The PDK used here is ASAP7 with modified .lib files: the timing, capacitance and power values were changed, while the .lef, .gds and wire RC files are unchanged. All results below are for the modified .lib, and differ from what the original PDK gives.

### config.mk
export PLATFORM = asap7
export DESIGN_NAME = bus_rr_matrix_flat
export DESIGN_NICKNAME = d
export VERILOG_FILES = /design/src/rtl/bus_rr_matrix_if.sv /design/src/rtl/bus_rr_matrix.sv /design/src/flat_wrapper.sv
export SDC_FILE = /design/constraint.sdc
export NUM_CORES = 1
export LEC_CHECK = 0
export ABC_AREA = 1
export BC_NLDM_LIB_FILES = /design/modified/asap7sc7p5t_AO_RVT_FF_nldm_211120.lib /design/modified/asap7sc7p5t_INVBUF_RVT_FF_nldm_220122.lib /design/modified/asap7sc7p5t_OA_RVT_FF_nldm_211120.lib /design/modified/asap7sc7p5t_SIMPLE_RVT_FF_nldm_211120.lib /design/modified/asap7sc7p5t_SEQ_RVT_FF_nldm_220123.lib
export BUFFER_PORTS_ARGS = -buffer_cell BUFx2_ASAP7_75t_R
export CAP_MARGIN = 30
export CORE_AREA = 1 1 20.8 21
export CORNER = BC
export DETAILED_ROUTE_END_ITERATION = 16
export DIE_AREA = 0 0 21.8 22
export GPL_ROUTABILITY_DRIVEN = 0
export GPL_TIMING_DRIVEN = 0
export HOLD_SLACK_MARGIN = 5.0
export SETUP_SLACK_MARGIN = 2.0
export SLEW_MARGIN = 30
export SYNTH_ARGS = -nofsm -noshare
export SYNTH_HDL_FRONTEND = slang
export SYNTH_SLANG_ARGS = --single-unit
### constraint.sdc
# times in ps, capacitances in fF
create_clock -name clk -period 530 [get_ports clk]
set_input_delay 53 -clock clk [delete_from_list [all_inputs] [get_ports clk]]
set_output_delay 53 -clock clk [all_outputs]
set_load 2 [all_outputs]
### src/rtl/bus_rr_matrix_if.sv
// Shared-bus signal bundle between masters, the round-robin matrix and slaves.
// slave: the matrix itself (serves the masters); master: the agents around it.
interface bus_rr_matrix_if #(
    parameter int NUM_M  = 4,
    parameter int NUM_S  = 8,
    parameter int ADDR_W = 30,
    parameter int DATA_W = 32
);
    logic [NUM_M-1:0]        m_req;
    logic [NUM_M*ADDR_W-1:0] m_addr;
    logic [NUM_M-1:0]        m_as;
    logic [NUM_M-1:0]        m_rw;
    logic [NUM_M*DATA_W-1:0] m_wr_data;
    logic [NUM_M-1:0]        m_grnt;
    logic [ADDR_W-1:0]       s_addr;
    logic                    s_as;
    logic                    s_rw;
    logic [DATA_W-1:0]       s_wr_data;
    logic [NUM_S-1:0]        s_cs;
    logic [NUM_S*DATA_W-1:0] s_rd_data;
    logic [NUM_S-1:0]        s_rdy;
    logic [DATA_W-1:0]       bus_rd_data;
    logic                    bus_rdy;
    logic                    bus_err;

    modport slave (
        input  m_req, m_addr, m_as, m_rw, m_wr_data, s_rd_data, s_rdy,
        output m_grnt, s_addr, s_as, s_rw, s_wr_data, s_cs, bus_rd_data, bus_rdy, bus_err
    );

    modport master (
        output m_req, m_addr, m_as, m_rw, m_wr_data, s_rd_data, s_rdy,
        input  m_grnt, s_addr, s_as, s_rw, s_wr_data, s_cs, bus_rd_data, bus_rdy, bus_err
    );
endinterface

### src/rtl/bus_rr_matrix.sv
// NUM_M x NUM_S shared bus: registered round-robin arbiter with ownership hold,
// address decode, unmapped-address error and slave-ready timeout.
module bus_rr_matrix #(
    parameter int NUM_M   = 4,
    parameter int NUM_S   = 8,
    parameter int ADDR_W  = 30,
    parameter int DATA_W  = 32,
    parameter int SEL_W   = 3,
    parameter int TIMEOUT = 255
) (
    input  logic clk,
    input  logic rest,
    bus_rr_matrix_if.slave bus
);
    localparam int OW = (NUM_M > 1) ? $clog2(NUM_M) : 1;

    typedef enum logic {IDLE, OWN} state_t;

    state_t            state;
    logic [NUM_M-1:0]  grnt;
    logic [OW-1:0]     ptr;
    logic [15:0]       wait_cnt;
    logic              err_pend;

    logic [2*NUM_M-1:0] req2;
    logic [OW:0]        sum;
    logic [OW-1:0]      pick, nxt_ptr;
    logic               pick_vld, owner_keep, do_grant, go_idle, own_chg;

    logic [ADDR_W-1:0]  addr;
    logic               as, rw;
    logic [DATA_W-1:0]  wr_data;
    logic [SEL_W-1:0]   sel;
    logic               mapped, tracking, timeout;
    logic [NUM_S-1:0]   cs;
    logic [DATA_W-1:0]  sdat;
    logic               srdy, err;

    // Rotate requests so the scan always starts at the round-robin pointer.
    always_comb begin
        req2     = {bus.m_req, bus.m_req} >> ptr;
        pick     = '0;
        pick_vld = 1'b0;
        sum      = '0;
        for (int k = 0; k < NUM_M; k++) begin
            if (!pick_vld && req2[k]) begin
                pick_vld = 1'b1;
                sum      = {1'b0, ptr} + (OW+1)'(k);
                if (sum >= (OW+1)'(NUM_M))
                    sum = sum - (OW+1)'(NUM_M);
                pick = sum[OW-1:0];
            end
        end
    end

    assign nxt_ptr    = (pick == OW'(NUM_M-1)) ? '0 : pick + 1'b1;
    assign owner_keep = |(bus.m_req & grnt);
    assign do_grant   = pick_vld && (state == IDLE || !owner_keep);
    assign go_idle    = (state == OWN) && !owner_keep && !pick_vld;
    assign own_chg    = do_grant || go_idle;

    always_comb begin
        addr    = '0;
        as      = 1'b0;
        rw      = 1'b0;
        wr_data = '0;
        for (int i = 0; i < NUM_M; i++) begin
            if (grnt[i]) begin
                addr    = bus.m_addr[i*ADDR_W +: ADDR_W];
                as      = bus.m_as[i];
                rw      = bus.m_rw[i];
                wr_data = bus.m_wr_data[i*DATA_W +: DATA_W];
            end
        end
    end

    assign sel    = addr[ADDR_W-1 -: SEL_W];
    assign mapped = (state == OWN) && ({1'b0, sel} < (SEL_W+1)'(NUM_S));

    always_comb begin
        cs   = '0;
        sdat = '0;
        srdy = 1'b0;
        for (int j = 0; j < NUM_S; j++) begin
            cs[j] = mapped && (sel == SEL_W'(j));
            if (cs[j]) begin
                sdat = bus.s_rd_data[j*DATA_W +: DATA_W];
                srdy = bus.s_rdy[j];
            end
        end
    end

    // A slave answering in the timeout cycle wins over the error.
    assign tracking = as && mapped;
    assign timeout  = tracking && !srdy && (wait_cnt == 16'(TIMEOUT));
    assign err      = (err_pend || timeout) && !srdy;

    always_ff @(posedge clk or negedge rest) begin
        if (!rest) begin
            state    <= IDLE;
            grnt     <= '0;
            ptr      <= '0;
            wait_cnt <= '0;
            err_pend <= 1'b0;
        end else begin
            if (do_grant) begin
                state <= OWN;
                grnt  <= {{(NUM_M-1){1'b0}}, 1'b1} << pick;
                ptr   <= nxt_ptr;
            end else if (go_idle) begin
                state <= IDLE;
                grnt  <= '0;
            end
            err_pend <= !own_chg && !err_pend && as && (state == OWN) && !mapped;
            if (own_chg || !tracking || srdy || timeout)
                wait_cnt <= '0;
            else
                wait_cnt <= wait_cnt + 16'd1;
        end
    end

    assign bus.m_grnt      = grnt;
    assign bus.s_addr      = addr;
    assign bus.s_as        = as;
    assign bus.s_rw        = rw;
    assign bus.s_wr_data   = wr_data;
    assign bus.s_cs        = cs;
    assign bus.bus_rdy     = srdy || err_pend || timeout;
    assign bus.bus_err     = err;
    assign bus.bus_rd_data = err ? '0 : sdat;
endmodule
### src/flat_wrapper.sv
// flat-port wrapper written by rule: the top's interface ports become plain ports
module bus_rr_matrix_flat 
#(
    parameter int NUM_M   = 4,
    parameter int NUM_S   = 8,
    parameter int ADDR_W  = 30,
    parameter int DATA_W  = 32,
    parameter int SEL_W   = 3,
    parameter int TIMEOUT = 255
)
  (clk, rest, bus_m_req, bus_m_addr, bus_m_as, bus_m_rw, bus_m_wr_data, bus_s_rd_data, bus_s_rdy, bus_m_grnt, bus_s_addr, bus_s_as, bus_s_rw, bus_s_wr_data, bus_s_cs, bus_bus_rd_data, bus_bus_rdy, bus_bus_err);
  bus_rr_matrix_if #(.NUM_M(NUM_M), .NUM_S(NUM_S), .ADDR_W(ADDR_W), .DATA_W(DATA_W)) bus_i ();
  input  logic clk;
  input  logic rest;
  input wire logic [$bits(bus_i.m_req)-1:0] bus_m_req;
  input wire logic [$bits(bus_i.m_addr)-1:0] bus_m_addr;
  input wire logic [$bits(bus_i.m_as)-1:0] bus_m_as;
  input wire logic [$bits(bus_i.m_rw)-1:0] bus_m_rw;
  input wire logic [$bits(bus_i.m_wr_data)-1:0] bus_m_wr_data;
  input wire logic [$bits(bus_i.s_rd_data)-1:0] bus_s_rd_data;
  input wire logic [$bits(bus_i.s_rdy)-1:0] bus_s_rdy;
  output wire logic [$bits(bus_i.m_grnt)-1:0] bus_m_grnt;
  output wire logic [$bits(bus_i.s_addr)-1:0] bus_s_addr;
  output wire logic [$bits(bus_i.s_as)-1:0] bus_s_as;
  output wire logic [$bits(bus_i.s_rw)-1:0] bus_s_rw;
  output wire logic [$bits(bus_i.s_wr_data)-1:0] bus_s_wr_data;
  output wire logic [$bits(bus_i.s_cs)-1:0] bus_s_cs;
  output wire logic [$bits(bus_i.bus_rd_data)-1:0] bus_bus_rd_data;
  output wire logic [$bits(bus_i.bus_rdy)-1:0] bus_bus_rdy;
  output wire logic [$bits(bus_i.bus_err)-1:0] bus_bus_err;
  assign bus_i.m_req = bus_m_req;
  assign bus_i.m_addr = bus_m_addr;
  assign bus_i.m_as = bus_m_as;
  assign bus_i.m_rw = bus_m_rw;
  assign bus_i.m_wr_data = bus_m_wr_data;
  assign bus_i.s_rd_data = bus_s_rd_data;
  assign bus_i.s_rdy = bus_s_rdy;
  assign bus_m_grnt = bus_i.m_grnt;
  assign bus_s_addr = bus_i.s_addr;
  assign bus_s_as = bus_i.s_as;
  assign bus_s_rw = bus_i.s_rw;
  assign bus_s_wr_data = bus_i.s_wr_data;
  assign bus_s_cs = bus_i.s_cs;
  assign bus_bus_rd_data = bus_i.bus_rd_data;
  assign bus_bus_rdy = bus_i.bus_rdy;
  assign bus_bus_err = bus_i.bus_err;
  bus_rr_matrix #(.NUM_M(NUM_M), .NUM_S(NUM_S), .ADDR_W(ADDR_W), .DATA_W(DATA_W), .SEL_W(SEL_W), .TIMEOUT(TIMEOUT)) u_core (.clk(clk), .rest(rest), .bus(bus_i));
endmodule
### asap7_excerpts/config.mk
# Some lines of asap7/config.mk
# A value set with ?= is a default, which the design's own settings replace.
export DONT_USE_CELLS          = *x1p*_ASAP7* *xp*_ASAP7*
export DONT_USE_CELLS          += SDF* ICG*
export PLACE_DENSITY ?= 0.60
export MIN_ROUTING_LAYER       ?= M2
export MIN_CLK_ROUTING_LAYER   ?= M4
export MAX_ROUTING_LAYER       ?= M7
### asap7_excerpts/tech.lef
# Some lines of asap7/lef/asap7_tech_1x_201209.lef
LAYER M2
  TYPE ROUTING ;
  DIRECTION HORIZONTAL ;
  WIDTH 0.018 ;
  PITCH 0.045 0.036 ;
END M2
LAYER M3
  TYPE ROUTING ;
  DIRECTION VERTICAL ;
  PITCH 0.036 ;
  WIDTH 0.018 ;
END M3
LAYER M4
  TYPE ROUTING ;
  DIRECTION HORIZONTAL ;
  PITCH 0.048 ;
  WIDTH 0.024 ;
END M4
LAYER M5
  TYPE ROUTING ;
  DIRECTION VERTICAL ;
  PITCH 0.048 ;
  WIDTH 0.024 ;
END M5
LAYER M6
  TYPE ROUTING ;
  DIRECTION HORIZONTAL ;
  PITCH 0.064 ;
  WIDTH 0.032 ;
END M6
LAYER M7
  TYPE ROUTING ;
  DIRECTION VERTICAL ;
  PITCH 0.064 ;
  WIDTH 0.032 ;
  TYPE ROUTING ;
  DIRECTION VERTICAL ;
END M7
# Some lines of asap7/lef/asap7sc7p5t_28_R_1x_220121a.lef
SITE asap7sc7p5t
  CLASS CORE ;
  SIZE 0.054 BY 0.270 ;
END asap7sc7p5t
### asap7_excerpts/setRC.tcl
# Some lines of asap7/setRC.tcl
# kohm/um and fF/um, for estimates until the routed wires are extracted.
set_layer_rc -layer M2 -resistance 4.62311E-02 -capacitance 1.84542E-01
set_layer_rc -layer M3 -resistance 3.63251E-02 -capacitance 1.53955E-01
set_layer_rc -layer M4 -resistance 2.03083E-02 -capacitance 1.89434E-01
set_layer_rc -layer M5 -resistance 1.93005E-02 -capacitance 1.71593E-01
set_layer_rc -layer M6 -resistance 1.18619E-02 -capacitance 1.76146E-01
set_layer_rc -layer M7 -resistance 1.25311E-02 -capacitance 1.47030E-01
set_wire_rc -signal -resistance 3.23151E-02 -capacitance 1.73323E-01
set_wire_rc -clock -resistance 5.13971E-02 -capacitance 1.44549E-01
### asap7_excerpts/modified/cells.lib
/* modified .lib: these are not the original PDK's values */
/* An excerpt, not the whole library; the values are the modified ones that the flow read. Cells:
   for some kinds of gate, the type with the most instances after synthesis (run 1). Some cells of
   the worst setup path after layout (run 1) are included. Delay tables are given for some arcs of
   that path, cut to the rows and columns near its slews and loads. Of an arc's conditions, only
   those that set its delay on the path are kept. The other tables are samples, cut to their first
   index points. Units and nominal conditions, the same in each file, are given once. Everything
   else is left out. */
/* /design/modified/asap7sc7p5t_AO_RVT_FF_nldm_211120.lib (modified) */
library (asap7sc7p5t_AO_RVT_FF_nldm_211120) {
  delay_model : table_lookup;
  capacitive_load_unit (1,ff);
  leakage_power_unit : "1pW";
  time_unit : "1ps";
  voltage_unit : "1V";
  input_threshold_pct_fall : 50;
  input_threshold_pct_rise : 50;
  nom_voltage : 0.77;
  output_threshold_pct_fall : 50;
  output_threshold_pct_rise : 50;
  slew_lower_threshold_pct_fall : 10;
  slew_lower_threshold_pct_rise : 10;
  slew_upper_threshold_pct_fall : 90;
  slew_upper_threshold_pct_rise : 90;
  lu_table_template (delay_template_7x7_x1) {
    variable_1 : input_net_transition;
    variable_2 : total_output_net_capacitance;
  }
  power_lut_template (power_template_7x7_x1) {
    variable_1 : input_transition_time;
    variable_2 : total_output_net_capacitance;
  }
  cell (AO21x1_ASAP7_75t_R) {
    area : 0.08748;
    leakage_power () {
      value : 116.461;
    }
    pin (Y) {
      direction : output;
      function : "(A1 * A2) + (B)";
      internal_power () {
        related_pin : "B";
        when : "(!A1 * !A2)";
        rise_power (power_template_7x7_x1) {
          index_1 ("5, 10");
          index_2 ("0.72, 1.44, 2.88");
          values ( \
            "0.153212, 0.16042, 0.166671", \
            "0.145856, 0.151787, 0.158257" \
          );
        }
      }
    }
    pin (A1) {
      direction : input;
      capacitance : 0.694409;
      rise_capacitance : 0.694409;
      fall_capacitance : 0.684989;
    }
    pin (A2) {
      direction : input;
      capacitance : 0.710274;
      rise_capacitance : 0.710274;
      fall_capacitance : 0.710081;
    }
    pin (B) {
      direction : input;
      capacitance : 0.710599;
      rise_capacitance : 0.702036;
      fall_capacitance : 0.710599;
    }
  }
  cell (AOI22x1_ASAP7_75t_R) {
    area : 0.1458;
    pin (Y) {
      direction : output;
      function : "(!A1 * !B1) + (!A1 * !B2) + (!A2 * !B1) + (!A2 * !B2)";
      timing () {
        related_pin : "B1";
        timing_sense : negative_unate;
        timing_type : combinational;
        when : "(!A1 * A2 * B2)";
        cell_rise (delay_template_7x7_x1) {
          index_1 ("20, 40, 80");
          index_2 ("0.72, 1.44");
          values ( \
            "13.5711, 15.7766", \
            "16.8473, 19.4742", \
            "21.5498, 24.8559" \
          );
        }
      }
    }
    pin (A1) {
      direction : input;
      capacitance : 1.34278;
      rise_capacitance : 1.34278;
      fall_capacitance : 1.32375;
    }
    pin (A2) {
      direction : input;
      capacitance : 1.49516;
      rise_capacitance : 1.49516;
      fall_capacitance : 1.49467;
    }
    pin (B1) {
      direction : input;
      capacitance : 1.23557;
      rise_capacitance : 1.23476;
      fall_capacitance : 1.23557;
    }
    pin (B2) {
      direction : input;
      capacitance : 1.39839;
      rise_capacitance : 1.38202;
      fall_capacitance : 1.39839;
    }
  }
}
/* /design/modified/asap7sc7p5t_INVBUF_RVT_FF_nldm_220122.lib (modified) */
library (asap7sc7p5t_INVBUF_RVT_FF_nldm_211120) {
  lu_table_template (delay_template_7x7_x1) {
    variable_1 : input_net_transition;
    variable_2 : total_output_net_capacitance;
  }
  cell (BUFx2_ASAP7_75t_R) {
    area : 0.0729;
    leakage_power () {
      value : 138.296;
    }
    pin (Y) {
      direction : output;
      function : "A";
    }
    pin (A) {
      direction : input;
      capacitance : 0.68091;
      rise_capacitance : 0.68091;
      fall_capacitance : 0.680513;
    }
  }
  cell (BUFx4f_ASAP7_75t_R) {
    area : 0.11664;
    pin (Y) {
      direction : output;
      function : "A";
      timing () {
        related_pin : "A";
        timing_sense : positive_unate;
        timing_type : combinational;
        cell_fall (delay_template_7x7_x1) {
          index_1 ("5, 10, 20");
          index_2 ("2.88, 5.76");
          values ( \
            "20.126, 23.5597", \
            "22.7733, 26.2155", \
            "27.5783, 30.9516" \
          );
        }
      }
    }
    pin (A) {
      direction : input;
      capacitance : 1.28614;
      rise_capacitance : 1.28614;
      fall_capacitance : 1.28548;
    }
  }
  cell (INVx1_ASAP7_75t_R) {
    area : 0.04374;
    leakage_power () {
      value : 65.5586;
    }
    pin (Y) {
      direction : output;
      function : "!A";
    }
    pin (A) {
      direction : input;
      capacitance : 0.888831;
      rise_capacitance : 0.888781;
      fall_capacitance : 0.888831;
    }
  }
  cell (INVx6_ASAP7_75t_R) {
    area : 0.11664;
    pin (Y) {
      direction : output;
      function : "!A";
      timing () {
        related_pin : "A";
        timing_sense : negative_unate;
        timing_type : combinational;
        cell_rise (delay_template_7x7_x1) {
          index_1 ("20, 40");
          index_2 ("5.76, 11.52");
          values ( \
            "16.5813, 22.8649", \
            "21.9518, 30.3485" \
          );
        }
      }
    }
    pin (A) {
      direction : input;
      capacitance : 5.02649;
      rise_capacitance : 5.02649;
      fall_capacitance : 5.02353;
    }
  }
}
/* /design/modified/asap7sc7p5t_OA_RVT_FF_nldm_211120.lib (modified) */
library (asap7sc7p5t_OA_RVT_FF_nldm_211120) {
  lu_table_template (delay_template_7x7_x1) {
    variable_1 : input_net_transition;
    variable_2 : total_output_net_capacitance;
  }
  power_lut_template (power_template_7x7_x1) {
    variable_1 : input_transition_time;
    variable_2 : total_output_net_capacitance;
  }
  cell (OA211x2_ASAP7_75t_R) {
    area : 0.11664;
    leakage_power () {
      value : 174.693;
    }
    pin (Y) {
      direction : output;
      function : "(A1 * B * C) + (A2 * B * C)";
      timing () {
        related_pin : "A1";
        timing_sense : positive_unate;
        timing_type : combinational;
        cell_rise (delay_template_7x7_x1) {
          index_1 ("5, 10, 20");
          index_2 ("1.44, 2.88, 5.76");
          values ( \
            "36.0077, 41.3729, 50.2341", \
            "38.6484, 43.8355, 52.7394", \
            "43.7325, 49.0456, 57.9159" \
          );
        }
      }
      internal_power () {
        related_pin : "C";
        when : "(!A1 * A2 * B)";
        rise_power (power_template_7x7_x1) {
          index_1 ("5, 10, 20");
          index_2 ("1.44, 2.88");
          values ( \
            "0.290245, 0.297833", \
            "0.287554, 0.294884", \
            "0.284213, 0.290406" \
          );
        }
      }
    }
    pin (A1) {
      direction : input;
      capacitance : 0.773867;
      rise_capacitance : 0.767394;
      fall_capacitance : 0.773867;
    }
    pin (A2) {
      direction : input;
      capacitance : 0.815699;
      rise_capacitance : 0.815196;
      fall_capacitance : 0.815699;
    }
    pin (B) {
      direction : input;
      capacitance : 0.624934;
      rise_capacitance : 0.624934;
      fall_capacitance : 0.615316;
    }
    pin (C) {
      direction : input;
      capacitance : 0.639583;
      rise_capacitance : 0.639583;
      fall_capacitance : 0.627973;
    }
  }
}
/* /design/modified/asap7sc7p5t_SIMPLE_RVT_FF_nldm_211120.lib (modified) */
library (asap7sc7p5t_SIMPLE_RVT_FF_nldm_250407) {
  lu_table_template (delay_template_7x7) {
    variable_1 : input_net_transition;
    variable_2 : total_output_net_capacitance;
  }
  cell (AND2x2_ASAP7_75t_R) {
    area : 0.08748;
    cell_leakage_power : 220.249;
    leakage_power () {
      value : 220.249;
    }
    pin (Y) {
      direction : output;
      function : "(A * B)";
      timing () {
        related_pin : "A";
        timing_sense : positive_unate;
        timing_type : combinational;
        cell_rise (delay_template_7x7) {
          index_1 ("5, 10, 20");
          index_2 ("1.44, 2.88, 5.76");
          values ( \
            "23.1625, 27.1286, 33.9702", \
            "24.7085, 28.6708, 35.5034", \
            "27.4677, 31.451, 38.3038" \
          );
        }
      }
    }
    pin (A) {
      direction : input;
      capacitance : 0.774772;
      rise_capacitance : 0.774772;
      fall_capacitance : 0.759303;
    }
    pin (B) {
      direction : input;
      capacitance : 0.790505;
      rise_capacitance : 0.78931;
      fall_capacitance : 0.790505;
    }
  }
  cell (NAND2x1_ASAP7_75t_R) {
    area : 0.08748;
    cell_leakage_power : 162.111;
    leakage_power () {
      value : 162.111;
    }
    pin (Y) {
      direction : output;
      function : "(!A) + (!B)";
    }
    pin (A) {
      direction : input;
      capacitance : 1.1653;
      rise_capacitance : 1.1653;
      fall_capacitance : 1.12893;
    }
    pin (B) {
      direction : input;
      capacitance : 1.16699;
      rise_capacitance : 1.16526;
      fall_capacitance : 1.16699;
    }
  }
  cell (NAND2x2_ASAP7_75t_R) {
    area : 0.1458;
    pin (Y) {
      direction : output;
      function : "(!A) + (!B)";
      timing () {
        related_pin : "A";
        timing_sense : negative_unate;
        timing_type : combinational;
        cell_rise (delay_template_7x7) {
          index_1 ("5, 10, 20");
          index_2 ("1.44, 2.88, 5.76");
          values ( \
            "12.4006, 15.649, 21.9544", \
            "15.0513, 18.3194, 24.665", \
            "19.6826, 23.5944, 30.2147" \
          );
        }
      }
    }
    pin (A) {
      direction : input;
      capacitance : 2.26702;
      rise_capacitance : 2.26702;
      fall_capacitance : 2.19909;
    }
    pin (B) {
      direction : input;
      capacitance : 2.3995;
      rise_capacitance : 2.39539;
      fall_capacitance : 2.3995;
    }
  }
  cell (NOR2x1_ASAP7_75t_R) {
    area : 0.08748;
    cell_leakage_power : 71.5617;
    leakage_power () {
      value : 71.5617;
    }
    pin (Y) {
      direction : output;
      function : "(!A * !B)";
    }
    pin (A) {
      direction : input;
      capacitance : 1.1657;
      rise_capacitance : 1.12644;
      fall_capacitance : 1.1657;
    }
    pin (B) {
      direction : input;
      capacitance : 1.18148;
      rise_capacitance : 1.18148;
      fall_capacitance : 1.17939;
    }
  }
  cell (NOR2x2_ASAP7_75t_R) {
    area : 0.1458;
    pin (Y) {
      direction : output;
      function : "(!A * !B)";
      timing () {
        related_pin : "B";
        timing_sense : negative_unate;
        timing_type : combinational;
        cell_fall (delay_template_7x7) {
          index_1 ("20, 40, 80");
          index_2 ("2.88, 5.76, 11.52");
          values ( \
            "18.3693, 25.0374, 36.0596", \
            "23.2937, 32.0113, 45.6705", \
            "29.8809, 41.3766, 59.3992" \
          );
        }
      }
    }
    pin (A) {
      direction : input;
      capacitance : 2.25589;
      rise_capacitance : 2.18149;
      fall_capacitance : 2.25589;
    }
    pin (B) {
      direction : input;
      capacitance : 2.38244;
      rise_capacitance : 2.38244;
      fall_capacitance : 2.37793;
    }
  }
  cell (OR2x2_ASAP7_75t_R) {
    area : 0.08748;
    pin (Y) {
      direction : output;
      function : "(A) + (B)";
      timing () {
        related_pin : "A";
        timing_sense : positive_unate;
        timing_type : combinational;
        cell_fall (delay_template_7x7) {
          index_1 ("10, 20, 40, 80");
          index_2 ("2.88, 5.76");
          values ( \
            "21.4769, 25.8237", \
            "23.8469, 28.1889", \
            "27.5799, 32.0404", \
            "32.9795, 37.5941" \
          );
        }
      }
    }
    pin (A) {
      direction : input;
      capacitance : 0.671719;
      rise_capacitance : 0.656968;
      fall_capacitance : 0.671719;
    }
    pin (B) {
      direction : input;
      capacitance : 0.669289;
      rise_capacitance : 0.669289;
      fall_capacitance : 0.668621;
    }
  }
  cell (OR4x1_ASAP7_75t_R) {
    area : 0.10206;
    cell_leakage_power : 130.434;
    leakage_power () {
      value : 130.434;
    }
    pin (Y) {
      direction : output;
      function : "(A) + (B) + (C) + (D)";
    }
    pin (A) {
      direction : input;
      capacitance : 0.768608;
      rise_capacitance : 0.768608;
      fall_capacitance : 0.766795;
    }
    pin (B) {
      direction : input;
      capacitance : 0.717965;
      rise_capacitance : 0.704508;
      fall_capacitance : 0.717965;
    }
    pin (C) {
      direction : input;
      capacitance : 0.716431;
      rise_capacitance : 0.701609;
      fall_capacitance : 0.716431;
    }
    pin (D) {
      direction : input;
      capacitance : 0.737618;
      rise_capacitance : 0.721504;
      fall_capacitance : 0.737618;
    }
  }
  cell (TIEHIx1_ASAP7_75t_R) {
    area : 0.04374;
    cell_leakage_power : 1.47889;
    leakage_power () {
      value : 1.47889;
    }
    pin (H) {
      direction : output;
      function : "1";
    }
  }
  cell (XOR2x2_ASAP7_75t_R) {
    area : 0.16038;
    cell_leakage_power : 197.15;
    leakage_power () {
      value : 197.15;
    }
    pin (Y) {
      direction : output;
      function : "(A * !B) + (!A * B)";
      timing () {
        related_pin : "A";
        timing_sense : non_unate;
        timing_type : combinational;
        cell_rise (delay_template_7x7) {
          index_1 ("5, 10");
          index_2 ("1.44, 2.88");
          values ( \
            "41.7782, 46.4539", \
            "44.432, 49.1152" \
          );
        }
      }
    }
    pin (A) {
      direction : input;
      capacitance : 1.28462;
      rise_capacitance : 1.18515;
      fall_capacitance : 1.28462;
    }
    pin (B) {
      direction : input;
      capacitance : 1.39544;
      rise_capacitance : 1.39544;
      fall_capacitance : 1.38701;
    }
  }
}
/* /design/modified/asap7sc7p5t_SEQ_RVT_FF_nldm_220123.lib (modified) */
library (asap7sc7p5t_SEQ_RVT_FF_nldm_220123) {
  lu_table_template (delay_template_7x7) {
    variable_1 : input_net_transition;
    variable_2 : total_output_net_capacitance;
  }
  power_lut_template (passive_power_template_7x1) {
    variable_1 : input_transition_time;
  }
  cell (DFFASRHQNx1_ASAP7_75t_R) {
    area : 0.37908;
    leakage_power () {
      value : 448.077;
    }
    pin (QN) {
      direction : output;
      function : "IQN";
      timing () {
        related_pin : "CLK";
        timing_sense : non_unate;
        timing_type : rising_edge;
        cell_fall (delay_template_7x7) {
          index_1 ("20, 40");
          index_2 ("1.44, 2.88");
          values ( \
            "59.997, 68.4728", \
            "65.5537, 74.0172" \
          );
        }
      }
    }
    pin (CLK) {
      direction : input;
      capacitance : 0.56353;
      rise_capacitance : 0.56353;
      fall_capacitance : 0.563313;
      internal_power () {
        when : "(!D * !RESETN * !SETN * !QN)";
        rise_power (passive_power_template_7x1) {
          index_1 ("5, 10");
          values ( \
            "0.391365, 0.385702" \
          );
        }
      }
    }
    pin (D) {
      direction : input;
      capacitance : 0.69824;
      rise_capacitance : 0.69824;
      fall_capacitance : 0.694972;
    }
    pin (RESETN) {
      direction : input;
      capacitance : 0.899258;
      rise_capacitance : 0.899258;
      fall_capacitance : 0.896339;
    }
    pin (SETN) {
      direction : input;
      capacitance : 1.3042;
      rise_capacitance : 1.30156;
      fall_capacitance : 1.3042;
    }
    ff (IQN,IQNN) {
      clear : "!SETN";
      clocked_on : "CLK";
      next_state : "!D";
      preset : "!RESETN";
    }
  }
}
# results with the modified .lib
Yosys cells after proc, flatten, opt, wreduce, memory -nomap -nowiden
Cells that the tools add are included.

storage, ports and cells
  register bits = 24
  logic and storage cells = 125

operators by class
  $add $sub $neg = 9
  magnitude comparators = 4
  eq/ne operators = 9
  shift operators = 2
  mux-type cells = 51
  bitwise logic cells = 2
  reduce and logical (&&, ||, !) cells = 43

operators by type and width
  cell                   count
  $mux 32                13
  $mux 30                4
  $logic_and 1x1->1      22
  $mux 1                 22
  $mux 2                 9
  $add 16x1->16 const B  1
  $eq 16x8->1 const B    1
  $mux 16                1
  $eq 3x3->1 const B     4
  $logic_not 1->1        10
  $ge 3x3->1 const B     3
  $logic_or 1x1->1       8
  $mux 4                 2
  $shr 8x2->4            1
  $sub 2x1->2 const B    4
  $add 2x2->3 const B    2
  $eq 3x2->1 const B     2
  $and 4x4->4            1
  $reduce_or 4->1        1
  $shl 1x2->4 const A    1
  $add 2x1->3 const B    1
  $eq 3x1->1 const B     1
  $ge 2x3->1 const B     1
  $logic_not 3->1        1
  other kinds (4)        4

Longest topological paths before layout
Gate-level depths: netlist (run 1).

  depth after elaboration = 20
  gate-level depth with buffers = 14
  depth with buffers taken out = 11

Worst setup path before layout (run 1)
Ideal clock, no wire load.

  kind = register to output
  start = register u_core.wait_cnt[0]
  end = output port bus_bus_rd_data[16]
  data arrival time = 412.6 ps
  slack = 64.4 ps
  stages on the path, launching flop included = 10
  path buffers = 2
  cell sequence = DFFASRHQNx1 NOR2x1 AND2x2 NAND2x1 OR4x2 NOR2x1 AND2x2 BUFx6f BUFx2 AOI22x1

on the way
  word-level cells in the longest chain between the ends = 5

RTL lines
  item                      line                  RTL
  start: declaration        bus_rr_matrix.sv:22   logic [15:0] wait_cnt;
  start signal: assignment  bus_rr_matrix.sv:118  wait_cnt <= wait_cnt + 16'd1;
  $eq 16x8->1               bus_rr_matrix.sv:95   assign timeout = tracking && !srdy && (wait_cnt == 16'(TIMEOUT));
  $logic_and 1x1->1         bus_rr_matrix.sv:95
  $logic_or 1x1->1          bus_rr_matrix.sv:96   assign err = (err_pend || timeout) && !srdy;
  $logic_and 1x1->1         bus_rr_matrix.sv:96
  $mux 32                   bus_rr_matrix.sv:130  assign bus.bus_rd_data = err ? '0 : sdat;
  end: declaration          flat_wrapper.sv:28    output wire logic [$bits(bus_i.bus_rd_data)-1:0] bus_bus_rd_data;

No other way between the ends.

Final worst setup path (run 1)
  start = register u_core.grnt[3], in the netlist u_core.bus.m_grnt[3]
  end = output port bus_bus_rd_data[12]

on the way
  word-level cells in the longest chain between the ends = 17

RTL lines
  item                             line                                      RTL
  start: declaration               bus_rr_matrix.sv:20                       logic [NUM_M-1:0] grnt;
  start signal: assignment         bus_rr_matrix.sv:108                      grnt <= {{(NUM_M-1){1'b0}}, 1'b1} << pick;
  $mux 30                          bus_rr_matrix.sv:68                       if (grnt[i]) begin
  $logic_not 3->1                  bus_rr_matrix.sv:85                       cs[j] = mapped && (sel == SEL_W'(j));
  $logic_and 1x1->1                bus_rr_matrix.sv:85
  $mux 1 (8 in series)             bus_rr_matrix.sv:86                       if (cs[j]) begin
  $logic_not 1->1                  bus_rr_matrix.sv:95, bus_rr_matrix.sv:96
  $logic_and 1x1->1 (2 in series)  bus_rr_matrix.sv:95
  $logic_or 1x1->1                 bus_rr_matrix.sv:96
  $logic_and 1x1->1                bus_rr_matrix.sv:96
  $mux 32 *                        bus_rr_matrix.sv:130

Every way passes the cells marked *; elsewhere a longest branch is shown, timed or not.

The excerpt's cells in the synthesized netlist (run 1)
instances and area
  cell type                      count  area of all instances (µm²)
  AO21x1                         102    8.923
  AND2x2                         79     6.911
  BUFx2                          68     4.957
  OA211x2                        60     6.998
  INVx1                          42     1.837
  NOR2x1                         39     3.412
  NAND2x1                        35     3.062
  AOI22x1                        31     4.520
  OR4x1                          30     3.062
  DFFASRHQNx1                    23     8.719
  NOR2x2                         7      1.021
  OR2x2                          7      0.612
  XOR2x2                         3      0.481
  NAND2x2                        2      0.292
  BUFx4f                         1      0.117
  TIEHIx1                        1      0.044
  types not in the excerpt (23)  238    32.266
  all cells                      768    87.232

Cell delays on the worst setup path of the routed design (run 1)
Loads are pin plus wire capacitance. Wire resistance can move a delay away from a plain table lookup.

launch
  kind = register to output
  clock arrival at the launching flip-flop = 67.3 ps

arcs
  cell type    pins       edges         wire delay to the input (ps)  slew at the input (ps)  fanout  load capacitance (fF)  arc delay (ps)
  DFFASRHQNx1  CLK to QN  rise to fall  0.0                           32.3                    1       1.81                   65.5
  BUFx6f       A to Y     fall to fall  0.2                           28.8                    4       9.78                   33.7
  INVx6        A to Y     fall to rise  1.9                           21.7                    7       7.42                   18.7
  AO21x1       B to Y     rise to rise  0.3                           23.6                    2       2.34                   20.3
  AOI21x1      B to Y     rise to fall  0.3                           18.9                    2       3.55                   15.3
  OR2x2        B to Y     fall to fall  0.8                           26.3                    1       1.31                   23.3
  BUFx4f       A to Y     fall to fall  0.0                           8.5                     4       4.85                   24.0
  NAND2x2      A to Y     fall to rise  0.9                           15.7                    2       5.03                   26.1
  NOR2x2       B to Y     rise to fall  0.3                           45.2                    4       4.85                   30.1
  AOI22x1      B1 to Y    fall to rise  0.8                           37.8                    1       1.29                   18.5
  NAND2x1      B to Y     rise to fall  0.1                           20.9                    2       1.54                   16.6
  OR2x2        A to Y     fall to fall  0.1                           21.4                    2       3.12                   24.4
  NOR2x2       A to Y     fall to rise  0.2                           13.2                    4       5.57                   22.1
  BUFx6f       A to Y     rise to rise  1.9                           45.7                    5       11.94                  37.1
  BUFx6f       A to Y     rise to rise  2.6                           27.9                    5       9.38                   31.3
  AOI21x1      A1 to Y    rise to fall  1.2                           22.0                    1       1.09                   11.7
  BUFx3        A to Y     fall to fall  0.1                           18.4                    1       2.36                   27.2

at the end point
  data arrival time = 524.9 ps
  data required time = 477.0 ps
  slack = -47.9 ps

# results with the modified .lib
==> results of run 1 <==
-- cells by family after synthesis --
family                    after synthesis  share of synthesized area, %
DFF                                    23                          9.99
and+or+nand+nor                       226                          24.3
buffers and inverters                 129                          10.8
other                                   1                        0.0501
AOI/OAI and AO/OA                     384                          53.9
xor gates and xnor gates                5                         0.919
-- through the flow --
step | instance area (µm²) | instances | power, mW
final | 144 | 1607 | 2.95
after global routing | 144 | 1607 | 3.04
after CTS | 142 | 1597 | 2.92
after detailed placement | 139 | 1571 | 2.67
after global placement | 139 | 1571 | 2.66
after floorplan | 88.2 | 790 | 1.87
-- cells in the mapped netlist (all sizes together) --
cell type / n
OR4: 31
AO22: 43
AOI221: 2
OA211: 60
INV: 46
NOR2: 46
TIEHI: 1
XOR2: 3
AND4: 2
AND3: 12
OA21: 2
AO21: 103
XNOR2: 2
OR5: 2
AOI211: 21
DFFASRHQN: 23
AND2: 79
BUF: 83
OAI21: 5
OR3: 5
NAND2: 37
AO32: 9
NAND3: 1
AO31: 3
NOR3: 4
AO221: 68
AOI22: 31
OR2: 7
AOI21: 37
-- layout make-up --
type | instances | area, µm² | area share, %
Buffer | 83 | 7.65 | 5.33
Timing Repair Buffer | 667 | 50.1 | 34.9
Clock buffer | 3 | 0.306 | 0.213
Clock inverter | 1 | 0.0583 | 0.0406
Inverter | 46 | 2.19 | 1.52
Sequential cell | 23 | 8.72 | 6.07
Multi-Input combinational cell | 615 | 69.4 | 48.3
Tie cell | 23 | 1.01 | 0.700
Tap cell | 146 | 4.26 | 2.96
-- sequential cells by signal, indices dropped and copies added (netlist names) --
| name | flops |
|---|---|
| u_core.bus.m_grnt | 4 |
| u_core.mapped | 1 |
| u_core.wait_cnt | 16 |
| u_core.ptr | 2 |
-- worst paths after layout --
check,depth (start not counted),start,end,slack (ps)
hold reg to reg,2,u_core.wait_cnt[6],u_core.wait_cnt[6],74
hold / removal,2,rest,u_core.wait_cnt[9],17
setup reg to reg,14,u_core.bus.m_grnt[3],u_core.wait_cnt[10],103
setup / recovery,16,u_core.bus.m_grnt[3],bus_bus_rd_data[12],-48
max in group asynchronous,2,rest,u_core.bus.m_grnt[2],478
min in group clk,4,bus_m_req[0],u_core.mapped,46
-- layout by cell type, fill, tap and decap left out, types with 37 or more instances in the layout --
| cell type | count |
|---|---|
| AOI21x1 | 37 |
| BUFx3 | 62 |
| BUFx2 | 663 |
| INVx1 | 42 |
| NOR2x1 | 37 |
| AND2x2 | 76 |
| AO22x1 | 43 |
| AO21x1 | 102 |
| AO221x1 | 68 |
| OA211x2 | 60 |
-- power breakdown --
| group | internal (mW) | switching (mW) |
|---|---|---|
| sequential | 0.0692 | 0.0119 |
| clock | 0.0221 | 0.0242 |
| combinational | 1.57 | 1.25 |
| total | 1.67 | 1.28 |
-- metal layers --
metal,part of all wire [%],track usage [%],wire length [µm]
M7,0,0,0
M6,0,0,0
M3,38,21.0,2050
M5,12,8.04,635
M4,15,7.02,823
M2,36,28.2,1930
-- worst reg2reg max path: stages (launching register included) --
cell and delay, ps:
DFFASRHQNx1 65, BUFx6f 34, INVx6 21, AO21x1 21
AOI21x1 16, OR2x2 24, BUFx4f 24, NAND2x2 27
NOR2x2 30, AOI22x1 19, NAND2x1 17, OR4x1 32
BUFx6f 29, BUFx6f 34, AOI211x1 18
-- repair_timing --
action,4_1_cts,5_1_grt
endpoints found under the hold margin,15,0
gates cloned,3,1
setup buffers,18,11
hold buffers,1,0
pin swaps,12,6
setup endpoints to repair,36,36
gates resized for setup,54,16
==> summary.txt, run 1 <==
Worst vdd ir: 0.00486 V
Min Tclk post-route: 578 ps
Fmax: 1730 MHz
# IOs: 636
Final Hold Vio Count: 0
Worst-Margin Slew: 140 ps
Critical path fanouts, max: 7
CP Buf/Inv Count: 6
Status: complete, but fails checks
Setup crit start kind: flip-flop
# nets final: 1988
Total negative slack: -1368 ps
Max-Cap Viols: 0
Fin crit share: 109%
1st-pass router iterations: 4
Drt initial violations: 285
Overall routing resource usage: 12.9%
Post-synthesis sequential area ratio: 9.99%
Pleak: 145 nW
Synthesized area: 87.2 µm²
Worst EP arrival: 525 ps
CP Class: flip-flop to output pin
Power Dens Cells: 20500 mW/mm²
Clock root buffer: BUFx4
Share of cells above drive strength 1: 63.5%
Die Span Y: 22 µm
Crit-path slowest cell: DFFASRHQNx1
Cells after Synth: 768
Largest stage delay on the critical path: 65 ps
I/O Buffers: 635
Final Hold Slack: 16.6 ps
Clk sinks: 23
Total grt overflow: 0
DR vias: 12300
Synth top area share: 11.4%
Most frequent CP cell: BUFx6f
Final Skew: 3.49 ps
Avg Cell Area, Syn: 0.114 µm²
Row count: 73
Core Area: 390 µm²
Slew headroom: 56.1%
Clock transition at the registers of the reported paths: 33 ps
Failing checks: negative setup slack
Post-DRT Antenna Nets: 0
Unique masters post-synth: 39
Yosys reg bits: 23
CP top delay family: buffers and inverters
Total CTS buffers: 3
CTS tree: done
Final wirelength: 5440 µm
CTS Buffer Depth: 2
Area leader, netlist: AO221x1
Die Wd: 21.8 µm
Largest cells by area after synthesis: AO221x1, AO21x1, DFFASRHQNx1
First-pass GRT wire length: 7430 µm
Largest net degree at the start of global routing: 24
Fin util: 36.9%
DRC Markers: 0
Die area: 480 µm²
Setup ws final: -47.9 ps
Pre-CTS WS: -16.3 ps
# H-tree levels: 1
Yosys warns: 1
Detailed placer's ending HPWL: 4650 µm
Setup-failing EPs final: 35
CP required: 477 ps
CP Capture Type: output pin
Fill count: 2176
Type of the worst min-delay path: input port to async pin
Worst-Skew Late Latency: 68 ps
WL per Instance: 3.38 µm
Vias in the first global route: 11500
Max-slew violations: 0
Area Overhead vs Synth: 64.7%
DR vias/cell: 7.64
Number of diodes: 0
RSZ-0062 raised after global routing: yes
Initial Util: 22.4%
Worst path cell trace: BUFx6f -> INVx6 -> AO21x1 -> AOI21x1 -> OR2x2 -> BUFx4f -> NAND2x2 -> NOR2x2 -> AOI22x1 -> NAND2x1 -> OR2x2 -> NOR2x2 -> BUFx6f -> BUFx6f -> AOI21x1 -> BUFx3
Power figures use the tool's default switching activity.
==> run 2: changes to the inputs <==
--- a/config.mk
+++ b/config.mk
@@ -9,10 +9,10 @@
 export BC_NLDM_LIB_FILES = /design/modified/asap7sc7p5t_AO_RVT_FF_nldm_211120.lib /design/modified/asap7sc7p5t_INVBUF_RVT_FF_nldm_220122.lib /design/modified/asap7sc7p5t_OA_RVT_FF_nldm_211120.lib /design/modified/asap7sc7p5t_SIMPLE_RVT_FF_nldm_211120.lib /design/modified/asap7sc7p5t_SEQ_RVT_FF_nldm_220123.lib
 export BUFFER_PORTS_ARGS = -buffer_cell BUFx2_ASAP7_75t_R
 export CAP_MARGIN = 30
-export CORE_AREA = 1 1 20.8 21
+export CORE_AREA = 1 1 20.6 20.8
 export CORNER = BC
 export DETAILED_ROUTE_END_ITERATION = 16
-export DIE_AREA = 0 0 21.8 22
+export DIE_AREA = 0 0 21.6 21.8
 export GPL_ROUTABILITY_DRIVEN = 0
 export GPL_TIMING_DRIVEN = 0
 export HOLD_SLACK_MARGIN = 5.0
==> constraint.sdc (replaced) <==
# times in ps, capacitances in fF
create_clock -name clk -period 480 [get_ports clk]
set_input_delay 24 -clock clk [delete_from_list [all_inputs] [get_ports clk]]
set_output_delay 24 -clock clk [all_outputs]
set_load 2 [all_outputs]
# results with the modified .lib
==> run 2 against run 1 <==
The flow still finishes with violations (negative setup slack). Register-to-register slack worse by 53 ps. Via count is 0.36% higher. Routed wire length is 0.17% lower. Final cell count is 0.12% higher.
==> summary.txt, run 2 (synthesis results as in run 1) <==
Status: complete, but fails checks
Failing checks: negative setup slack
WL per Instance: 3.37 µm (-0.29%)
Detailed placer's ending HPWL: 4590 µm (-1.2%)
Die Wd: 21.6 µm (-0.92%)
Worst vdd ir: 0.00472 V (-2.9%)
Largest stage delay on the critical path: 64 ps (about the same)
# IOs: 636 (unchanged)
Post-DRT Antenna Nets: 0 (unchanged)
CP Capture Type: output pin
Vias in the first global route: 11500 (+0.12%)
Fin crit share: 115%
Total negative slack: -2116 ps (-748 ps)
# nets final: 1990 (+0.10%)
Area Overhead vs Synth: 65.1%
Overall routing resource usage: 13.0% (+0.16 points)
Setup ws final: -71.0 ps (-23.1 ps)
Critical path fanouts, max: 6 (-1)
Fmax: 1810 MHz
Max-Cap Viols: 0 (unchanged)
Slew headroom: 59.4% (+3.3 points)
Most frequent cells in the layout: BUFx2, AO21x1, AND2x2
Worst-Skew Late Latency: 67 ps (about the same)
Worst EP arrival: 527 ps (+2 ps)
Die area: 471 µm² (-1.8%)
Max-slew violations: 0 (unchanged)
Tot Pwr: 3.29 mW (+12%)
CP Buf/Inv Count: 6 (unchanged)
Min Tclk post-route: 551 ps
Die Span Y: 21.8 µm (-0.91%)
CTS Buffer Depth: 2 (unchanged)
Type of the worst min-delay path: input port to async pin
Drt initial violations: 255 (-11%)
1st-pass router iterations: 4 (unchanged)
Total CTS buffers: 3 (unchanged)
DR vias: 12300 (+0.36%)
# H-tree levels: 1 (unchanged)
CTS tree: done
Final Skew: 3.75 ps (+0.255 ps)
Final Hold Vio Count: 0 (unchanged)
DRC Markers: 0 (unchanged)
Setup crit start kind: flip-flop
Initial Util: 22.6% (+0.25 points)
Pre-CTS WS: -33.5 ps (-17.2 ps)
Worst-Margin Slew: 130 ps (-10.5 ps)
Clock root buffer: BUFx4
CP top delay family: buffers and inverters
Fill count: 2110 (-3.0%)
Share of cells above drive strength 1: 63.7% (+0.19 points)
Clock transition at the registers of the reported paths: 32 ps (about the same)
Largest Register: u_core.wait_cnt
Largest net degree at the start of global routing: 24 (unchanged)
Flip-flop count of the largest register after layout: 16 (unchanged)
Setup-failing EPs final: 35 (unchanged)
First-pass GRT wire length: 7350 µm (-1.0%)
Core Area: 385 µm² (-1.1%)
Total grt overflow: 0 (unchanged)
Clk sinks: 23 (unchanged)
I/O Buffers: 635 (unchanged)
CP required: 456 ps (-21 ps)
DP Cell Count: 1571 (unchanged)
Final wirelength: 5430 µm (-0.17%)
Row count: 73 (unchanged)
Filler-free cell count of the finished design: 1609 (+0.12%)
DR vias/cell: 7.66 (+0.23%)
Worst path cell trace: BUFx6f -> INVx6 -> AO21x1 -> AOI21x1 -> AO21x2 -> NAND2x2 -> BUFx12f -> NOR2x2 -> AOI22x1 -> NAND2x1 -> OR2x2 -> NOR2x2 -> BUFx6f -> BUFx12f -> AOI22x1 -> BUFx3
RSZ-0062 raised after global routing: yes
Pleak: 145 nW (+0.11%)
CP Class: flip-flop to output pin
Number of diodes: 0 (unchanged)
Power Dens Cells: 22900 mW/mm² (+11%)
Crit-path slowest cell: DFFASRHQNx1
Commonest non-fill, non-tap cell in the layout: BUFx2
-- run 2: area by class of cell --
class                           count  area, µm²  area share [%]
Sequential cell                    23       8.72            6.06
Clock buffer                        3      0.306           0.213
Tie cell                           23       1.01           0.699
Timing Repair Buffer              669       50.4            35.0
Clock inverter                      1     0.0583          0.0405
Inverter                           46       2.22            1.54
Multi-Input combinational cell    616       69.5            48.3
Tap cell                          146       4.26            2.96
Buffer                             82       7.57            5.26
-- run 2: worst reg2reg max path, stage delays in order, from the launching register on --
cell and delay [ps]:
DFFASRHQNx1 64, BUFx6f 33, INVx6 18, AO21x1 19
AOI21x1 12, AO21x2 27, NAND2x2 23, BUFx12f 36
NOR2x2 25, AOI22x1 23, NAND2x1 18, OR4x1 33
BUFx6f 29, BUFx6f 35, AOI211x1 17
-- run 2: power breakdown --
part	internal, mW	switching [mW]	leakage [nW]
registers	0.0765	0.0137	5.61
clock network	0.0244	0.0255	0.429
logic	1.76	1.39	139
-- run 2: worst paths after layout --
check / startpoint / to / slack (ps) / cells after the start
setup / recovery: u_core.bus.m_grnt[2] / bus_bus_rd_data[29] / -71 / 16
hold reg to reg: u_core.wait_cnt[9] / u_core.wait_cnt[9] / 74 / 2
min in group clk: bus_m_req[0] / u_core.mapped / 16 / 4
setup reg to reg: u_core.bus.m_grnt[2] / u_core.wait_cnt[14] / 50 / 14
hold / removal: rest / u_core.wait_cnt[10] / 10 / 3
max in group asynchronous: rest / u_core.ptr[1] / 439 / 3
-- run 2: what timing repair did --
| item | 4_1_cts | 5_1_grt |
|---|---|---|
| pin swaps | 12 | 5 |
| gates cloned | 4 | 0 |
| endpoints found under the setup margin | 39 | 39 |
| endpoints found under the hold margin | 23 | 0 |
| gates resized for setup | 67 | 9 |
| hold buffers | 2 | 0 |
| setup buffers | 28 | 1 |
-- run 2: through the flow --
step | hold slack, ps | utilization [%] | cell area, µm²
2_1_floorplan | 1.35 | - | 88.2
3_3_place_gp | 50.6 | 36.0 | 139
3_5_place_dp | 51.7 | 36.0 | 139
4_1_cts | 12.1 | 37.3 | 144
5_1_grt | 11.3 | 37.4 | 144
6_report | 10.2 | 37.4 | 144
-- run 2: per-layer routing --
layer / routed length, µm / GRT usage, % / vias to the layer above
M4: 972 / 8.36 / 462
M3: 2060 / 21.4 / 1365
M5: 589 / 7.83 / 10
M7: 1 / 0 / -
M6: 0 / 0 / 4
M1: - / - / 4335
M2: 1810 / 27.6 / 6146
==> run 3: changes to the inputs <==
--- a/config.mk
+++ b/config.mk
@@ -16,6 +16,7 @@
 export GPL_ROUTABILITY_DRIVEN = 0
 export GPL_TIMING_DRIVEN = 0
 export HOLD_SLACK_MARGIN = 5.0
+export RECOVER_POWER = 100
 export SETUP_SLACK_MARGIN = 2.0
 export SLEW_MARGIN = 30
 export SYNTH_ARGS = -nofsm -noshare
# results with the modified .lib
==> run 3 against run 2 <==
The run still ends with negative setup slack unresolved. Clock-buffer cell count unchanged. Register-to-register slack about the same. Routed wire length decreased by 0.20%. Largest cell class unchanged. Utilization about the same. Via count decreased by 0.12%. Critical path depth unchanged. Setup slack got worse by 0.62 ps. Maximum frequency decreased by 0.11%. Non-clock buffer count unchanged. Hold slack about the same. Flip-flop and latch count unchanged. Global-route usage unchanged.
==> summary.txt, run 3 (synthesis results as in run 1) <==
Setup crit start kind: flip-flop
Worst vdd ir: 0.00473 V (+0.30%)
Largest Register: u_core.wait_cnt
Setup-failing EPs final: 35 (unchanged)
Drt initial violations: 253 (-0.78%)
# nets final: 1990 (unchanged)
CP Capture Type: output pin
Setup ws final: -71.6 ps (-0.622 ps)
Area Overhead vs Synth: 65.0% (about the same)
# IOs: 636 (unchanged)
Status: complete, but fails checks
Switching share of power: 43.4% (about the same)
Fill count: 2112 (+0.095%)
Fmax: 1810 MHz (-0.11%)
Post-DRT Antenna Nets: 0 (unchanged)
Pre-CTS WS: -33.5 ps (unchanged)
Core Area: 385 µm² (unchanged)
Flip-flop count of the largest register after layout: 16 (unchanged)
Crit-path slowest cell: DFFASRHQNx1
Filler-free cell count of the finished design: 1609 (unchanged)
Power Dens Cells: 22900 mW/mm² (about the same)
I/O Buffers: 635 (unchanged)
WL per Instance: 3.37 µm (-0.20%)
Internal power: 1.86 mW (about the same)
Total grt overflow: 0 (unchanged)
Type of the worst min-delay path: input port to async pin
Largest net degree at the start of global routing: 24 (unchanged)
Commonest non-fill, non-tap cell in the layout: BUFx2
DP Cell Count: 1571 (unchanged)
Min Tclk post-route: 552 ps (+0.622 ps)
Worst-Skew Late Latency: 67 ps (about the same)
Largest stage delay on the critical path: 64 ps (about the same)
CP Class: flip-flop to output pin
CTS tree: done
Final Hold Vio Count: 0 (unchanged)
Die Span Y: 21.8 µm (unchanged)
Die area: 471 µm² (unchanged)
Critical path fanouts, max: 6 (unchanged)
Vias in the first global route: 11500 (unchanged)
Worst path cell trace: BUFx6f -> INVx6 -> AO21x1 -> AOI21x1 -> AO21x2 -> NAND2x2 -> BUFx12f -> NOR2x2 -> AOI22x1 -> NAND2x1 -> OR2x2 -> NOR2x2 -> BUFx6f -> BUFx12f -> AOI22x1 -> BUFx3
Clock transition at the registers of the reported paths: 32 ps (about the same)
Pleak: 145 nW (about the same)
Clock Power Share: 1.5% (about the same)
Overall routing resource usage: 13.0% (unchanged)
Total CTS buffers: 3 (unchanged)
# H-tree levels: 1 (unchanged)
DR vias/cell: 7.65 (-0.12%)
DR vias: 12300 (-0.12%)
Fin crit share: 115% (+0.13 points)
Row count: 73 (unchanged)
Max-Cap Viols: 0 (unchanged)
Reg power frac: 2.7% (about the same)
WL M3: 2050 µm (-0.39%)
Detailed placer's ending HPWL: 4590 µm (unchanged)
First-pass GRT wire length: 7350 µm (unchanged)
Max-slew violations: 0 (unchanged)
Final Skew: 3.66 ps (-0.0838 ps)
Final wirelength: 5420 µm (-0.20%)
Initial Util: 22.6% (unchanged)
Worst EP arrival: 528 ps (about the same)
1st-pass router iterations: 4 (unchanged)
CP required: 456 ps (about the same)
Most frequent cells in the layout: BUFx2, AO21x1, AND2x2
Failing checks: negative setup slack
Number of diodes: 0 (unchanged)
M4 Routed Length: 1010 µm (+3.4%)
Clock root buffer: BUFx4
RSZ-0062 raised after global routing: yes
P_sw: 1.43 mW (-0.10%)
Worst-Margin Slew: 130 ps (-0.0773 ps)
Die Wd: 21.6 µm (unchanged)
CTS Buffer Depth: 2 (unchanged)
M2 WL: 1760 µm (-2.5%)
Slew headroom: 59.4% (about the same)
DRC Markers: 0 (unchanged)
Clk sinks: 23 (unchanged)
Share of cells above drive strength 1: 63.6% (-0.068 points)
Logic gate share of total power: 95.8% (about the same)
run 3: cell types whose count changed in the layout (fill, tap and decap cells not counted):
| cell | change |
|---|---|
| NOR2x2 | -1 |
| BUFx3 | -1 |
| BUFx2 | +1 |
| NOR2x1 | +1 |
run 3: final timing paths:
path | start | end | slack (ps) | depth (start not counted)
min | rest | u_core.wait_cnt[10] | 10 | 3
min in group clk | bus_m_req[0] | u_core.mapped | 16 | 4
max in group asynchronous | rest | u_core.ptr[1] | 439 | 3
max | u_core.bus.m_grnt[2] | bus_bus_rd_data[29] | -72 | 16
max reg2reg | u_core.bus.m_grnt[2] | u_core.wait_cnt[14] | 50 | 14
min reg2reg | u_core.wait_cnt[9] | u_core.wait_cnt[9] | 74 | 2
run 3: area by class of cell:
class                           instances  area (µm²)  area share (%)
Multi-Input combinational cell        616        69.4            48.2
Timing Repair Buffer                  669        50.4            35.0
Sequential cell                        23        8.72            6.06
Buffer                                 82        7.57            5.26
Tap cell                              146        4.26            2.96
Inverter                               46        2.22            1.54
Tie cell                               23        1.01           0.699
Clock buffer                            3       0.306           0.213
Clock inverter                          1      0.0583          0.0405
run 3: stage by stage:
step | hold slack, ps | power [mW] | utilization [%] | setup TNS [ps] | instance area [µm²]
2_1_floorplan | 1.35 | 2.07 | - | 0 | 88.2
3_3_place_gp | 50.6 | 2.94 | 36.0 | -643 | 139
3_5_place_dp | 51.7 | 2.94 | 36.0 | -731 | 139
4_1_cts | 12.1 | 3.27 | 37.3 | -2173 | 144
5_1_grt | 11.3 | 3.39 | 37.4 | -2706 | 144
6_report | 10.2 | 3.29 | 37.4 | -2142 | 144
run 3: layer usage:
layer / vias to the layer above / track usage (%) / part of all wire, %
M7: - / 0 / 0.018
M3: 1408 / 21.4 / 38
M6: 4 / 0 / 0.13
M4: 470 / 8.36 / 19
M5: 12 / 7.83 / 11
M1: 4335 / - / -
M2: 6078 / 27.6 / 32
run 3: critical path, delay by kind of cell, from the launching register on:
kind / cells / cell delay, ps
buffers and inverters: 6 / 179
DFF: 1 / 64
and+or+nand+nor: 5 / 111
AOI/OAI and AO/OA: 5 / 89
run 3: power by group through the flow:
stage	clock network, mW	logic (mW)	registers, mW
global route	0.0534	3.24	0.0908
floorplan	0	1.98	0.0901
CTS	0.0514	3.13	0.0904
detailed placement	0	2.85	0.0917
finish	0.0501	3.15	0.0897
global placement	0	2.85	0.0913
run 3: repair_timing:
action / 4_1_cts / 5_1_grt
hold buffers: 2 / 0
endpoints found under the hold margin: 23 / 0
pin swaps: 12 / 5
setup buffers: 28 / 1
gates cloned: 4 / 0
gates resized for setup: 67 / 9
setup endpoints to repair: 39 / 39
